## config.mk

```make
export PLATFORM = ihp-sg13g2
export DESIGN_NAME = mixcolumns_seq_flat
export DESIGN_NICKNAME = d
export VERILOG_FILES = /design/src/rtl/aes_pkg.sv /design/src/rtl/mixcolumns_seq_if.sv /design/src/rtl/MixColumns.sv /design/src/rtl/mixcolumns_seq.sv /design/src/flat_wrapper.sv
export SDC_FILE = /design/constraint.sdc
export NUM_CORES = 1
export LEC_CHECK = 0
export ABC_AREA = 1
export ABC_CLOCK_PERIOD_IN_PS = 2900
export BUFFER_PORTS_ARGS = -buffer_cell sg13g2_buf_2
export CAP_MARGIN = 25
export CORE_ASPECT_RATIO = 0.7
export CORE_MARGIN = 20
export CORE_UTILIZATION = 50
export CTS_CLUSTER_SIZE = 8
export DETAILED_ROUTE_END_ITERATION = 12
export PLACE_DENSITY = 0.75
export SYNTH_ARGS = -nofsm -noshare
export SYNTH_HDL_FRONTEND = slang
export SYNTH_SLANG_ARGS = --single-unit
```

## constraint.sdc

```tcl
create_clock -name clk -period 2.9 [get_ports clk]
set_input_delay 0.145 -clock clk [delete_from_list [all_inputs] [get_ports clk]]
set_output_delay 0.145 -clock clk [all_outputs]
set_load 0.01 [all_outputs]
```

## src/rtl/aes_pkg.sv

```systemverilog
`default_nettype none
// ============================================================================
// Module  : aes_pkg
// Brief   : Shared AES state types, MixColumns FSM encoding and column helpers.
// Rev     : 1.0  initial release
// ============================================================================
package aes_pkg;

    localparam int AES_NB = 4;

    typedef logic [127:0] aes_state_t;
    typedef logic [31:0]  aes_col_t;

    typedef enum logic [1:0] {
        MC_IDLE = 2'd0,
        MC_BUSY = 2'd1,
        MC_DONE = 2'd2
    } mc_state_e;

    // Column 0 occupies the most significant word of the state.
    function automatic aes_col_t get_col(aes_state_t state, logic [1:0] idx);
        return state[127 - 32*idx -: 32];
    endfunction

    function automatic aes_state_t set_col(aes_state_t state, logic [1:0] idx, aes_col_t col);
        aes_state_t r;
        r = state;
        r[127 - 32*idx -: 32] = col;
        return r;
    endfunction

    function automatic logic [7:0] xtime(logic [7:0] b);
        return {b[6:0], 1'b0} ^ (b[7] ? 8'h1b : 8'h00);
    endfunction

endpackage
`default_nettype wire

```

## src/rtl/mixcolumns_seq_if.sv

```systemverilog
`default_nettype none
// ============================================================================
// Module  : mixcolumns_seq_if
// Brief   : Input and output valid/ready channels of the MixColumns sequencer.
// Rev     : 1.0  initial release
// ============================================================================
interface mixcolumns_seq_if;
    import aes_pkg::*;

    logic       in_valid;
    logic       in_ready;
    aes_state_t in_state;
    logic       in_bypass;
    logic       out_valid;
    logic       out_ready;
    aes_state_t out_state;

    modport master (
        output in_valid, in_state, in_bypass, out_ready,
        input  in_ready, out_valid, out_state
    );

    modport slave (
        input  in_valid, in_state, in_bypass, out_ready,
        output in_ready, out_valid, out_state
    );
endinterface
`default_nettype wire

```

## src/rtl/MixColumns.sv

```systemverilog
`default_nettype none
// ============================================================================
// Module  : MixColumns
// Brief   : Combinational single-column AES MixColumns (s0 is the MSB byte).
// Rev     : 1.0  initial release
// ============================================================================
module MixColumns
    import aes_pkg::*;
(
    input  aes_col_t col_in,
    output aes_col_t col_out
);
    logic [7:0] a0, a1, a2, a3;
    logic [7:0] d0, d1, d2, d3;

    assign {a0, a1, a2, a3} = col_in;

    assign d0 = xtime(a0);
    assign d1 = xtime(a1);
    assign d2 = xtime(a2);
    assign d3 = xtime(a3);

    // 3*x is formed as xtime(x) ^ x.
    assign col_out[31:24] = d0 ^ (d1 ^ a1) ^ a2 ^ a3;
    assign col_out[23:16] = a0 ^ d1 ^ (d2 ^ a2) ^ a3;
    assign col_out[15:8]  = a0 ^ a1 ^ d2 ^ (d3 ^ a3);
    assign col_out[7:0]   = (d0 ^ a0) ^ a1 ^ a2 ^ d3;
endmodule
`default_nettype wire

```

## src/rtl/mixcolumns_seq.sv

```systemverilog
`default_nettype none
// ============================================================================
// Module  : mixcolumns_seq
// Brief   : Time-shares COLS_PER_CYCLE MixColumns units over a 128-bit state.
// Rev     : 1.0  initial release
// ============================================================================
module mixcolumns_seq
    import aes_pkg::*;
#(
    parameter int COLS_PER_CYCLE = 1
) (
    input  logic              clk,
    input  logic              rst,
    mixcolumns_seq_if.slave   bus,
    output logic              busy
);

    generate
        if (!(COLS_PER_CYCLE == 1 || COLS_PER_CYCLE == 2 || COLS_PER_CYCLE == 4))
        begin : g_bad_cols
            $error("mixcolumns_seq: COLS_PER_CYCLE must be 1, 2 or 4");
        end
    endgenerate

    mc_state_e   fsm;
    aes_state_t  state_reg;
    aes_state_t  mixed;
    logic [1:0]  col_idx;
    logic        in_ready_reg;
    logic        out_valid_reg;
    logic        last_col;

    logic [1:0]  col_sel [COLS_PER_CYCLE];
    aes_col_t    mix_in  [COLS_PER_CYCLE];
    aes_col_t    mix_out [COLS_PER_CYCLE];

    generate
        for (genvar g = 0; g < COLS_PER_CYCLE; g++) begin : g_mix
            assign col_sel[g] = col_idx + 2'(g);
            assign mix_in[g]  = get_col(state_reg, col_sel[g]);

            MixColumns u_mix (
                .col_in  (mix_in[g]),
                .col_out (mix_out[g])
            );
        end
    endgenerate

    // Only the selected columns change; the rest pass through untouched.
    always_comb begin
        mixed = state_reg;
        for (int i = 0; i < COLS_PER_CYCLE; i++) begin
            mixed = set_col(mixed, col_sel[i], mix_out[i]);
        end
    end

    assign last_col = (col_sel[COLS_PER_CYCLE-1] == 2'(AES_NB - 1));

    always_ff @(posedge clk or posedge rst) begin
        if (rst) begin
            fsm           <= MC_IDLE;
            state_reg     <= '0;
            col_idx       <= 2'd0;
            in_ready_reg  <= 1'b1;
            out_valid_reg <= 1'b0;
            busy          <= 1'b0;
        end else begin
            case (fsm)
                MC_IDLE: begin
                    if (bus.in_valid) begin
                        state_reg    <= bus.in_state;
                        col_idx      <= 2'd0;
                        in_ready_reg <= 1'b0;
                        if (bus.in_bypass) begin
                            fsm           <= MC_DONE;
                            out_valid_reg <= 1'b1;
                        end else begin
                            fsm  <= MC_BUSY;
                            busy <= 1'b1;
                        end
                    end
                end
                MC_BUSY: begin
                    state_reg <= mixed;
                    col_idx   <= col_idx + 2'(COLS_PER_CYCLE);
                    if (last_col) begin
                        fsm           <= MC_DONE;
                        busy          <= 1'b0;
                        out_valid_reg <= 1'b1;
                    end
                end
                MC_DONE: begin
                    if (bus.out_ready) begin
                        fsm           <= MC_IDLE;
                        out_valid_reg <= 1'b0;
                        in_ready_reg  <= 1'b1;
                    end
                end
                default: begin
                    fsm           <= MC_IDLE;
                    in_ready_reg  <= 1'b1;
                    out_valid_reg <= 1'b0;
                    busy          <= 1'b0;
                end
            endcase
        end
    end

    assign bus.in_ready  = in_ready_reg;
    assign bus.out_valid = out_valid_reg;
    assign bus.out_state = state_reg;

endmodule
`default_nettype wire
```

## src/flat_wrapper.sv

```systemverilog
// flat-port wrapper written by rule: the top's interface ports become plain ports
module mixcolumns_seq_flat import aes_pkg::*;
#(
    parameter int COLS_PER_CYCLE = 1
)
  (clk, rst, busy, bus_in_valid, bus_in_state, bus_in_bypass, bus_out_ready, bus_in_ready, bus_out_valid, bus_out_state);
  mixcolumns_seq_if bus_i ();
  input  logic clk;
  input  logic rst;
  output logic busy;
  input wire logic [$bits(bus_i.in_valid)-1:0] bus_in_valid;
  input wire logic [$bits(bus_i.in_state)-1:0] bus_in_state;
  input wire logic [$bits(bus_i.in_bypass)-1:0] bus_in_bypass;
  input wire logic [$bits(bus_i.out_ready)-1:0] bus_out_ready;
  output wire logic [$bits(bus_i.in_ready)-1:0] bus_in_ready;
  output wire logic [$bits(bus_i.out_valid)-1:0] bus_out_valid;
  output wire logic [$bits(bus_i.out_state)-1:0] bus_out_state;
  assign bus_i.in_valid = bus_in_valid;
  assign bus_i.in_state = bus_in_state;
  assign bus_i.in_bypass = bus_in_bypass;
  assign bus_i.out_ready = bus_out_ready;
  assign bus_in_ready = bus_i.in_ready;
  assign bus_out_valid = bus_i.out_valid;
  assign bus_out_state = bus_i.out_state;
  mixcolumns_seq #(.COLS_PER_CYCLE(COLS_PER_CYCLE)) u_core (.clk(clk), .rst(rst), .bus(bus_i), .busy(busy));
endmodule
```

==> run summary, run 1 <==
==========================================================================================
Outcome ..................................................................... finished, violations left
Failing checks .............................................................. max-fanout violations
Metal2 Wirelength ...........................................................     28300 um
Synthesized area ............................................................   0.0183 mm2
Total number of nets in the final design ....................................         2120
Syn nets ....................................................................         1646
Final setup violation count .................................................            0
Post-CTS setup buffer count .................................................            0
Via count ...................................................................        12400
Post-synthesis sequential element count .....................................          135
Pre-antenna DRT Iters .......................................................            5
Slowest cell on the critical path ........................................... sg13g2_nor2_1
MaxCap Viol Count ...........................................................            0
Delay-heaviest family, CP ................................................... simple AND/OR/NAND/NOR gates
Share of the core filled with cells in the final layout .....................        68.1%
Category of the most critical setup path ....................................   reg -> reg
HPWL Detailed ...............................................................     49200 um
Total wire length after detailed routing ....................................     61800 um
TritonCTS clock tree ........................................................        built
Data arrival time of the critical path ......................................      2650 ps
H-tree depth reported by CTS ................................................            5
Number of filler instances in the final layout ..............................         1774
Share of the synthesized area in the top cell type ..........................        36.0%
Sequential fraction of the synthesis area ...................................        36.0%
Pin count of the biggest net entering global routing ........................           17
Largest incremental delay on the critical path ..............................       440 ps
FP Rows .....................................................................           41
Buffering stage count on the worst path with inverters included .............            4
Total length of routed Metal3 wires .........................................     28900 um
Tapcells inserted ...........................................................            0
Count of mapped cells out of synthesis ......................................         1513
Chain of cells forming the critical path .................................... buf_1 -> buf_1 -> nand2_2 -> nor2_1 -> nor2_1 -> buf_1 -> buf_1 -> a21oi_1 -> a22oi_1
Most frequent standard cell in the layout excluding fill and tap cells ...... sg13g2_nand2_1
Unrepaired setup endpoints after global routing .............................        false
Number of pins exceeding their max-slew limit in the final report ...........            0
Latest clock arrival within the worst-skew pair .............................       390 ps
Uppermost routed layer ......................................................       Metal5
Average detailed-routed wire length per instance ............................      31.0 um
Largest driver fanout on the critical path ..................................            8
Die outline area ............................................................   0.0539 mm2
Hold crit path type .........................................................    in -> reg
Setup total negative slack ..................................................         0 ps
Metal4 wire length ..........................................................      4240 um
Total global-route track usage ..............................................        14.9%
Pins over their fanout limit ................................................            1
1st-iter DRT viols ..........................................................         1034
Vias in the first global route ..............................................        12200
ANT nets after route ........................................................            0
TritonCTS buffer count ......................................................           49
Largest area contributor in the netlist ..................................... sg13g2_dfrbpq_1
Element type at the critical path end .......................................         flop
Final hold violation count ..................................................            0
Transition time at the pin with the least slew margin .......................       695 ps
Die Wd ......................................................................       269 um
Critical path data required time ............................................      3160 ps
Achievable clock frequency ..................................................      417 MHz
Dominant cell type by count on the critical path ............................ sg13g2_buf_1
Share of the clock period used by the worst path ............................        82.7%
Average instance area after synthesis .......................................     12.1 um2
Final instance area .........................................................   0.0241 mm2
Ratio of routed vias to standard cells ......................................         6.20
Number of warning messages in the yosys log .................................            1
Root Driver ................................................................. sg13g2_buf_8
Initial antenna violation count .............................................            0
Grt ovf .....................................................................            0
Bufs on Longest Clock Path ..................................................            3
Clock edge transition at the registers on the reported setup and hold paths .        30 ps
Number of cells upsized or downsized after cts ..............................            0
Top area cells in the synthesized netlist ................................... sg13g2_dfrbpq_1 36%, sg13g2_nand2_1 18%, sg13g2_a21oi_1 10%, sg13g2_nand3_1 6.4%, sg13g2_nor2_1 5.5%
Area overhead of the layout relative to synthesis ...........................        31.4%
Critical Path Start Type ....................................................         flop
Ant. Diodes .................................................................            0
Shortest clock period the worst path allows after layout ....................      2400 ps
Effective utilization at floorplan ..........................................        51.8%
Number of port buffers ......................................................          263
Max FFs per register ........................................................          128
Post-placement cell area ....................................................   0.0208 mm2
Weighted congestion at the end of routability-driven global placement .......        0.578
Worst Skew ..................................................................      18.1 ps
DRC violations left .........................................................            0
Number of sinks handled by clock tree synthesis .............................          135
Number of distinct standard cells referenced by the synthesized netlist .....           26
Die outline height ..........................................................       200 um
Global-route wire length before repair ......................................     91100 um
Boundary pin count ..........................................................          264
Highest-count cells in the layout ignoring fill and taps .................... 452 x sg13g2_nand2_1, 269 x sg13g2_buf_2, 204 x sg13g2_a21oi_1
Floorplan Core Area .........................................................   0.0354 mm2
Share of final-layout standard cells stronger than drive strength 1 .........        18.3%
Worst slew margin relative to its limit .....................................        72.3%
==========================================================================================
-- path summary, 6_finish.rpt --
kind | end | slack [ps] | startpoint | depth (start not counted)
worst min-delay path | u_core.bus.out_state[91] | 20 | bus_in_state[91] | 3
max in group asynchronous | u_core.bus.out_state[107] | 2100 | rst | 5
worst max-delay path | u_core.bus.out_state[45] | 500 | u_core.col_idx[1] | 9
min in group asynchronous | u_core.bus.out_state[33] | 160 | rst | 3
worst max register to register | u_core.bus.out_state[45] | 500 | u_core.col_idx[1] | 9
worst min register to register | u_core.bus.out_valid | 300 | u_core.bus.out_valid | 2
-- layer usage --
metal / GRT usage [%] / vias up
Metal5: 0.235 / -
Metal3: 25.1 / 660
Metal4: 0.975 / 30
Metal2: 34.3 / 5732
Metal1: - / 5935
-- worst reg2reg max path, delay by kind of cell, from the launching register on --
kind	cells	stage delay (ps)
AO/OA/AOI/OAI	2	180
buffers and inverters	4	930
flip-flops	1	250
AND/OR/NAND/NOR	3	920
-- cell families (layout without fill, tap and decap cells) --
group           Yosys count  after routing  synth area share [%]
flops                   135            135                  36.0
simple gates            825            825                  35.5
buf+inv                 217            696                  9.43
compound gates          273            273                  14.1
xor+xnor                 63             63                  4.98
-- metrics by stage --
step           instances  setup slack (ps)  hold WS, ps
5_1_grt             1992               332         6.69
3_3_place_gp        1825               604          280
6_report            1992               502         21.6
3_5_place_dp        1825               582          288
4_1_cts             1988               574        0.106
2_1_floorplan       1513               241          278
-- synth_stat cells (all sizes together) --
| library cell | n |
|---|---|
| nand3b | 1 |
| a21oi | 204 |
| o21ai | 12 |
| xor2 | 10 |
| nor3 | 7 |
| nand4 | 10 |
| a22oi | 56 |
| nor2b | 31 |
| and2 | 4 |
| nand2b | 8 |
| nand2 | 475 |
| nand3 | 130 |
| a21o | 1 |
| dfrbpq | 135 |
| nor2 | 159 |
| inv | 125 |
| buf | 92 |
| xnor2 | 53 |
-- what timing repair did --
item | 4_1_cts | 5_1_grt
endpoints found under the setup margin | 0 | 0
endpoints found under the hold margin | 107 | 4
hold buffers | 107 | 4
-- final cells by class --
cell class              count  area (um2)  share of cell area (%)
repair buffers            515        5250                    21.8
clock inverters             7        38.1                   0.158
inverters                 125         711                    2.95
flip-flops and latches    135        6610                    27.4
clock buffers              49        1500                    6.24
multi-input cells        1161       10000                    41.5
Power of run 1 is not shown: default switching activity piles up to over one toggle a cycle in this logic, so the estimate is an artifact.
==> inputs of run 2 (changes only) <==
Settings changed: ABC_AREA 1 to 0, ABC_CLOCK_PERIOD_IN_PS 2900 to 2180, CORE_UTILIZATION 50 to 49, PLACE_DENSITY 0.75 to 0.79.
Clock period 2.9 ns to 2.18 ns, I/O delays scaled along.
==> run summary, run 2 <==
==========================================================================================
MaxCap Viol Count ...........................................................            0   unchanged
Failing checks .............................................................. max-fanout violations
Main flop type after synthesis .............................................. sg13g2_dfrbpq_1
Routing layer with the top usage in global route ............................       Metal2
Latest clock arrival within the worst-skew pair .............................       370 ps   -20 ps
Effective utilization at floorplan ..........................................        50.9%   -0.92 points
Pre-antenna DRT Iters .......................................................            4   -1
Critical Path Start Type ....................................................         flop
H-tree depth reported by CTS ................................................            5   unchanged
Via count ...................................................................         8683   -30%
Average instance area after synthesis .......................................     16.2 um2   +34%
Top area cells in the synthesized netlist ................................... sg13g2_dfrbpq_1 45%, sg13g2_o21ai_1 16%, sg13g2_mux4_1 8.3%, sg13g2_xnor2_1 7.9%, sg13g2_nand2_1 6.6%
Root Driver ................................................................. sg13g2_buf_8
Grt ovf .....................................................................            0   unchanged
Pins over their fanout limit ................................................            1   unchanged
Post-CTS setup buffer count .................................................            0   unchanged
Clock edge transition at the registers on the reported setup and hold paths .        20 ps   about the same
Number of pins exceeding their max-slew limit in the final report ...........            0   unchanged
Number of distinct standard cells referenced by the synthesized netlist .....           25   -3.8%
ANT nets after route ........................................................            0   unchanged
Vias in the first global route ..............................................         8636   -29%
1st-iter DRT viols ..........................................................          672   -35%
Weighted congestion at the end of routability-driven global placement .......        0.600   +3.9%
Total global-route track usage ..............................................        13.3%   -1.6 points
Element type at the critical path end .......................................         flop
Share of the synthesized area in the top cell type ..........................        44.9%   +8.9 points
Data arrival time of the critical path ......................................      2130 ps   -520 ps
Ratio of routed vias to standard cells ......................................         6.41   +3.4%
Pin count of the biggest net entering global routing ........................           17   unchanged
Achievable clock frequency ..................................................      530 MHz   +27%
Largest area contributor in the netlist ..................................... sg13g2_dfrbpq_1
Number of warning messages in the yosys log .................................            1   unchanged
Tightest hold margin ........................................................      20.2 ps   -1.41 ps
Share of final-layout standard cells stronger than drive strength 1 .........        24.5%   +6.2 points
Initial antenna violation count .............................................            0   unchanged
Unrepaired setup endpoints after global routing .............................        false
Number of port buffers ......................................................          263   unchanged
Critical path data required time ............................................      2420 ps   -740 ps
Placed cell count ...........................................................         1225   -33%
Average detailed-routed wire length per instance ............................      34.9 um   +12%
Number of filler instances in the final layout ..............................         1303   -27%
Highest-count cells in the layout ignoring fill and taps .................... 280 x sg13g2_buf_2, 263 x sg13g2_o21ai_1, 135 x sg13g2_dfrbpq_1
Post-synthesis sequential element count .....................................          135   unchanged
Total wire length after detailed routing ....................................     47300 um   -24%
Fraction of Metal3 tracks used by global routing ............................        22.5%   -2.6 points
Largest incremental delay on the critical path ..............................       380 ps   -60 ps
Worst Skew ..................................................................      6.05 ps   -12.0 ps
Worst slew margin relative to its limit .....................................        79.7%   +7.4 points
Die Wd ......................................................................       247 um   -8.1%
HPWL Detailed ...............................................................     36600 um   -26%
Ant. Diodes .................................................................            0   unchanged
Shortest clock period the worst path allows after layout ....................      1890 ps   -511 ps
Final setup violation count .................................................            0   unchanged
Count of mapped cells out of synthesis ......................................          907   -40%
Die outline area ............................................................   0.0457 mm2   -15%
Max FFs per register ........................................................          128   unchanged
TritonCTS clock tree ........................................................        built
FP Rows .....................................................................           37   -9.8%
TritonCTS buffer count ......................................................           49   unchanged
Most common library cells after synthesis ................................... 263 x sg13g2_o21ai_1, 135 x sg13g2_dfrbpq_1, 133 x sg13g2_nand2_1
Outcome ..................................................................... finished, violations left
Syn nets ....................................................................         1040   -37%
Number of sinks handled by clock tree synthesis .............................          135   unchanged
Setup total negative slack ..................................................         0 ps   unchanged
Die outline height ..........................................................       185 um   -7.6%
Boundary pin count ..........................................................          264   unchanged
Hold crit path type .........................................................    in -> reg
Transition time at the pin with the least slew margin .......................       508 ps   -187 ps
Global-route wire length before repair ......................................     67700 um   -26%
Slowest cell on the critical path ........................................... sg13g2_dfrbpq_1
Tapcells inserted ...........................................................            0   unchanged
Largest driver fanout on the critical path ..................................            8   unchanged
Metal4 Use GR ...............................................................       0.692%   -0.28 points
Most frequent standard cell in the layout excluding fill and tap cells ...... sg13g2_buf_2
Floorplan Core Area .........................................................   0.0289 mm2   -18%
Hold-fix buffer count after cts .............................................           72   -33%
Category of the most critical setup path ....................................   reg -> reg
Final hold violation count ..................................................            0   unchanged
Area overhead of the layout relative to synthesis ...........................        36.9%
Bufs on Longest Clock Path ..................................................            3   unchanged
GR Util Metal2 ..............................................................        31.0%   -3.2 points
Sequential fraction of the synthesis area ...................................        44.9%   +8.9 points
Total number of nets in the final design ....................................         1482   -30%
Synthesized area ............................................................   0.0147 mm2   -20%
Number of cells upsized or downsized after cts ..............................            0   unchanged
Most instantiated library cell after synthesis .............................. sg13g2_o21ai_1
Chain of cells forming the critical path .................................... buf_8 -> buf_2 -> buf_1 -> nand3_1 -> a21oi_1 -> buf_1 -> buf_1 -> o21ai_1 -> o21ai_1 -> o21ai_1
Final cell count without fillers ............................................         1354   -32%
DRC violations left .........................................................            0   unchanged
Share of the clock period used by the worst path ............................        86.6%   +3.9 points
==========================================================================================
[run 2: layout make-up]
type | count | area, um2 | area share (%)
multi-input cells | 623 | 7020 | 34.8
clock inverters | 7 | 38.1 | 0.189
clock buffers | 49 | 1500 | 7.46
repair buffers | 468 | 4590 | 22.8
inverters | 72 | 394 | 1.95
flip-flops and latches | 135 | 6610 | 32.8
[run 2: final timing paths]
kind,endpoint,startpoint,slack (ps),cells after the start
worst max-delay path,u_core.bus.out_state[20],u_core.col_idx[1],290,10
worst min-delay path,u_core.bus.out_state[100],bus_in_state[100],20,5
min in group asynchronous,u_core.bus.out_state[54],rst,40,2
worst min register to register,u_core.bus.out_valid,u_core.bus.out_valid,300,2
max in group asynchronous,u_core.bus.out_state[89],rst,1470,5
worst max register to register,u_core.bus.out_state[20],u_core.col_idx[1],290,10
[run 2: layer usage]
metal / vias to the layer above / wire length, um
Metal3: 422 / 22300
Metal5: - / 48
Metal1: 4130 / -
Metal4: 9 / 2580
Metal2: 4122 / 22400
[run 2: logic make-up (layout without fill, tap and decap cells)]
group / count (synthesis) / in the layout / synth area share (%)
buffers and inverters: 149 / 596 / 7.42
XOR/XNOR: 108 / 108 / 10.6
AO/OA/AOI/OAI: 303 / 303 / 18.7
multiplexers: 33 / 33 / 8.40
AND/OR/NAND/NOR: 179 / 179 / 9.91
flip-flops: 135 / 135 / 44.9
[run 2: stage by stage]
stage / setup slack (ps) / area, um2 / utilization (%)
2_1_floorplan: 684 / 14700 / -
3_3_place_gp: 437 / 17400 / 60.2
3_5_place_dp: 360 / 17400 / 60.2
4_1_cts: 342 / 20100 / 69.6
5_1_grt: 203 / 20200 / 69.7
6_report: 293 / 20200 / 69.7
[run 2: worst max-delay path, delay by kind of cell (launching register included)]
kind                   cells  cell delay [ps]
buffers and inverters      5              910
AOI/OAI and AO/OA          4              350
and+or+nand+nor            1              120
DFF                        1              380
Power of run 2 is left out for the same reason.
==> inputs of run 3 (changes only) <==
Settings changed: CORE_UTILIZATION 49 to 40, CTS_CLUSTER_DIAMETER from default to 50, PLACE_DENSITY 0.79 to 0.67.
==> run summary, run 3 (synthesis gave the netlist of run 2 again) <==
==========================================================================================
Outcome ..................................................................... finished, violations left
Failing checks .............................................................. max-fanout violations
Final setup violation count .................................................            0   unchanged
Vias in the first global route ..............................................         8593   -0.50%
Highest-count cells in the layout ignoring fill and taps .................... 278 x sg13g2_buf_2, 263 x sg13g2_o21ai_1, 135 x sg13g2_dfrbpq_1
Number of sinks handled by clock tree synthesis .............................          135   unchanged
Critical R2R Launch ......................................................... u_core.col_idx[0]
Bufs on Longest Clock Path ..................................................            3   unchanged
DRC violations left .........................................................            0   unchanged
Transition time at the pin with the least slew margin .......................       415 ps   -93.6 ps
Unrepaired setup endpoints after global routing .............................        false
Launching instance or port of the critical path ............................. u_core.col_idx[0]
Area overhead of the layout relative to synthesis ...........................        37.7%
Weighted congestion at the end of routability-driven global placement .......        0.598   -0.32%
Pins over their fanout limit ................................................            1   unchanged
Data arrival time of the critical path ......................................      2220 ps   +90 ps
Die outline area ............................................................   0.0540 mm2   +18%
Placed cell count ...........................................................         1222   -0.24%
Max FFs per register ........................................................          128   unchanged
Largest incremental delay on the critical path ..............................       360 ps   -20 ps
Floorplan Core Area .........................................................   0.0355 mm2   +23%
Worst slew margin relative to its limit .....................................        83.5%   +3.7 points
Pre-antenna DRT Iters .......................................................            4   unchanged
Element type at the critical path end .......................................         flop
Post-CTS setup buffer count .................................................            0   unchanged
ANT nets after route ........................................................            0   unchanged
Hold crit path type .........................................................    in -> reg
Boundary pin count ..........................................................          264   unchanged
Number of port buffers ......................................................          263   unchanged
Total wire length after detailed routing ....................................     46800 um   -1.1%
Hold wc startpoint .......................................................... bus_in_state[86]
Tapcells inserted ...........................................................            0   unchanged
Average detailed-routed wire length per instance ............................      34.6 um   -0.98%
Metal2 Wirelength ...........................................................     21900 um   -2.2%
Final hold violation count ..................................................            0   unchanged
1st-iter DRT viols ..........................................................          525   -22%
Clock edge transition at the registers on the reported setup and hold paths .        20 ps   about the same
Root Driver ................................................................. sg13g2_buf_8
Pin count of the biggest net entering global routing ........................           17   unchanged
Number of pins exceeding their max-slew limit in the final report ...........            0   unchanged
Category of the most critical setup path ....................................   reg -> reg
HPWL Detailed ...............................................................     37600 um   +2.6%
Worst Skew ..................................................................      15.8 ps   +9.70 ps
Setup total negative slack ..................................................         0 ps   unchanged
Critical Path Start Type ....................................................         flop
Tightest hold margin ........................................................      11.0 ps   -9.22 ps
Total global-route track usage ..............................................        11.1%   -2.2 points
Chain of cells forming the critical path .................................... buf_8 -> buf_2 -> mux4_1 -> xnor2_1 -> xnor2_1 -> xnor2_1 -> o21ai_1
Share of final-layout standard cells stronger than drive strength 1 .........        25.1%   +0.54 points
Metal4 wire length ..........................................................      1520 um   -41%
Slowest cell on the critical path ........................................... sg13g2_mux4_1
FP Rows .....................................................................           41   +11%
Via count ...................................................................         8226   -5.3%
MaxCap Viol Count ...........................................................            0   unchanged
Shortest clock period the worst path allows after layout ....................      1980 ps   +96.5 ps
Latest clock arrival within the worst-skew pair .............................       370 ps   about the same
TritonCTS buffer count ......................................................           49   unchanged
Share of the clock period used by the worst path ............................        91.0%   +4.4 points
Initial antenna violation count .............................................            0   unchanged
Effective utilization at floorplan ..........................................        41.5%   -9.4 points
Final cell count without fillers ............................................         1353   -0.074%
Dominant cell type by count on the critical path ............................ sg13g2_xnor2_1
Global-route wire length before repair ......................................     66700 um   -1.4%
TritonCTS clock tree ........................................................        built
Largest driver fanout on the critical path ..................................            8   unchanged
Achievable clock frequency ..................................................      504 MHz   -4.9%
H-tree depth reported by CTS ................................................            5   unchanged
Most frequent standard cell in the layout excluding fill and tap cells ...... sg13g2_buf_2
Die outline height ..........................................................       201 um   +8.4%
Total number of nets in the final design ....................................         1481   -0.067%
Critical path data required time ............................................      2420 ps   about the same
Total length of routed Metal3 wires .........................................     23300 um   +4.7%
Ant. Diodes .................................................................            0   unchanged
Grt ovf .....................................................................            0   unchanged
Ratio of routed vias to standard cells ......................................         6.08   -5.2%
Die Wd ......................................................................       269 um   +8.9%
==========================================================================================
[run 3: cell types whose count changed in the layout (fill, tap and decap cells not counted), sizes merged]
cell and delta:
buf -3, dlygate4sd3 +2
[run 3: routing by layer]
| metal | GRT usage [%] | part of all wire [%] | up-vias |
|---|---|---|---|
| Metal1 | - | - | 4147 |
| Metal4 | 0.0983 | 3.3 | 8 |
| Metal2 | 24.8 | 47 | 3828 |
| Metal5 | 0 | 0.13 | - |
| Metal3 | 20.0 | 50 | 243 |
[run 3: final timing paths]
check,endpoint,slack [ps],cells past startpoint
worst max-delay path,u_core.bus.out_state[51],200,7
worst min-delay path,u_core.bus.out_state[86],10,5
worst max register to register,u_core.bus.out_state[51],200,7
worst min register to register,u_core.busy,290,2
max in group asynchronous,u_core.bus.out_state[10],1420,5
min in group asynchronous,u_core.bus.out_state[54],30,2
[run 3: what timing repair did]
| action | in CTS | in global routing |
|---|---|---|
| hold buffers | 74 | 1 |
| gates resized for setup | 0 | 0 |
| endpoints found under the hold margin | 76 | 1 |
[run 3: cell type report]
type	instances	area (um2)
fill	1925	15200
multi-input combinational	623	7020
sequential	135	6610
timing repair buffer	467	4710
clock buffer	49	1500
inverter	72	394
clock inverter	7	38.1
[run 3: critical path: cells and delay by family, from the launching register on]
kind | cells | cell delay [ps]
XOR/XNOR | 3 | 760
multiplexers | 1 | 360
buffers and inverters | 2 | 330
flip-flops | 1 | 300
AO/OA/AOI/OAI | 1 | 110
[run 3: per-stage QoR]
| step | util (%) | setup slack (ps) | cell area [um2] |
|---|---|---|---|
| detailed placement | 49.4 | 237 | 17500 |
| global route | 57.2 | 130 | 20300 |
| CTS | 57.1 | 230 | 20300 |
| floorplan | - | 684 | 14700 |
| global placement | 49.4 | 264 | 17500 |
| finish | 57.2 | 197 | 20300 |
Power of run 3 is left out for the same reason.
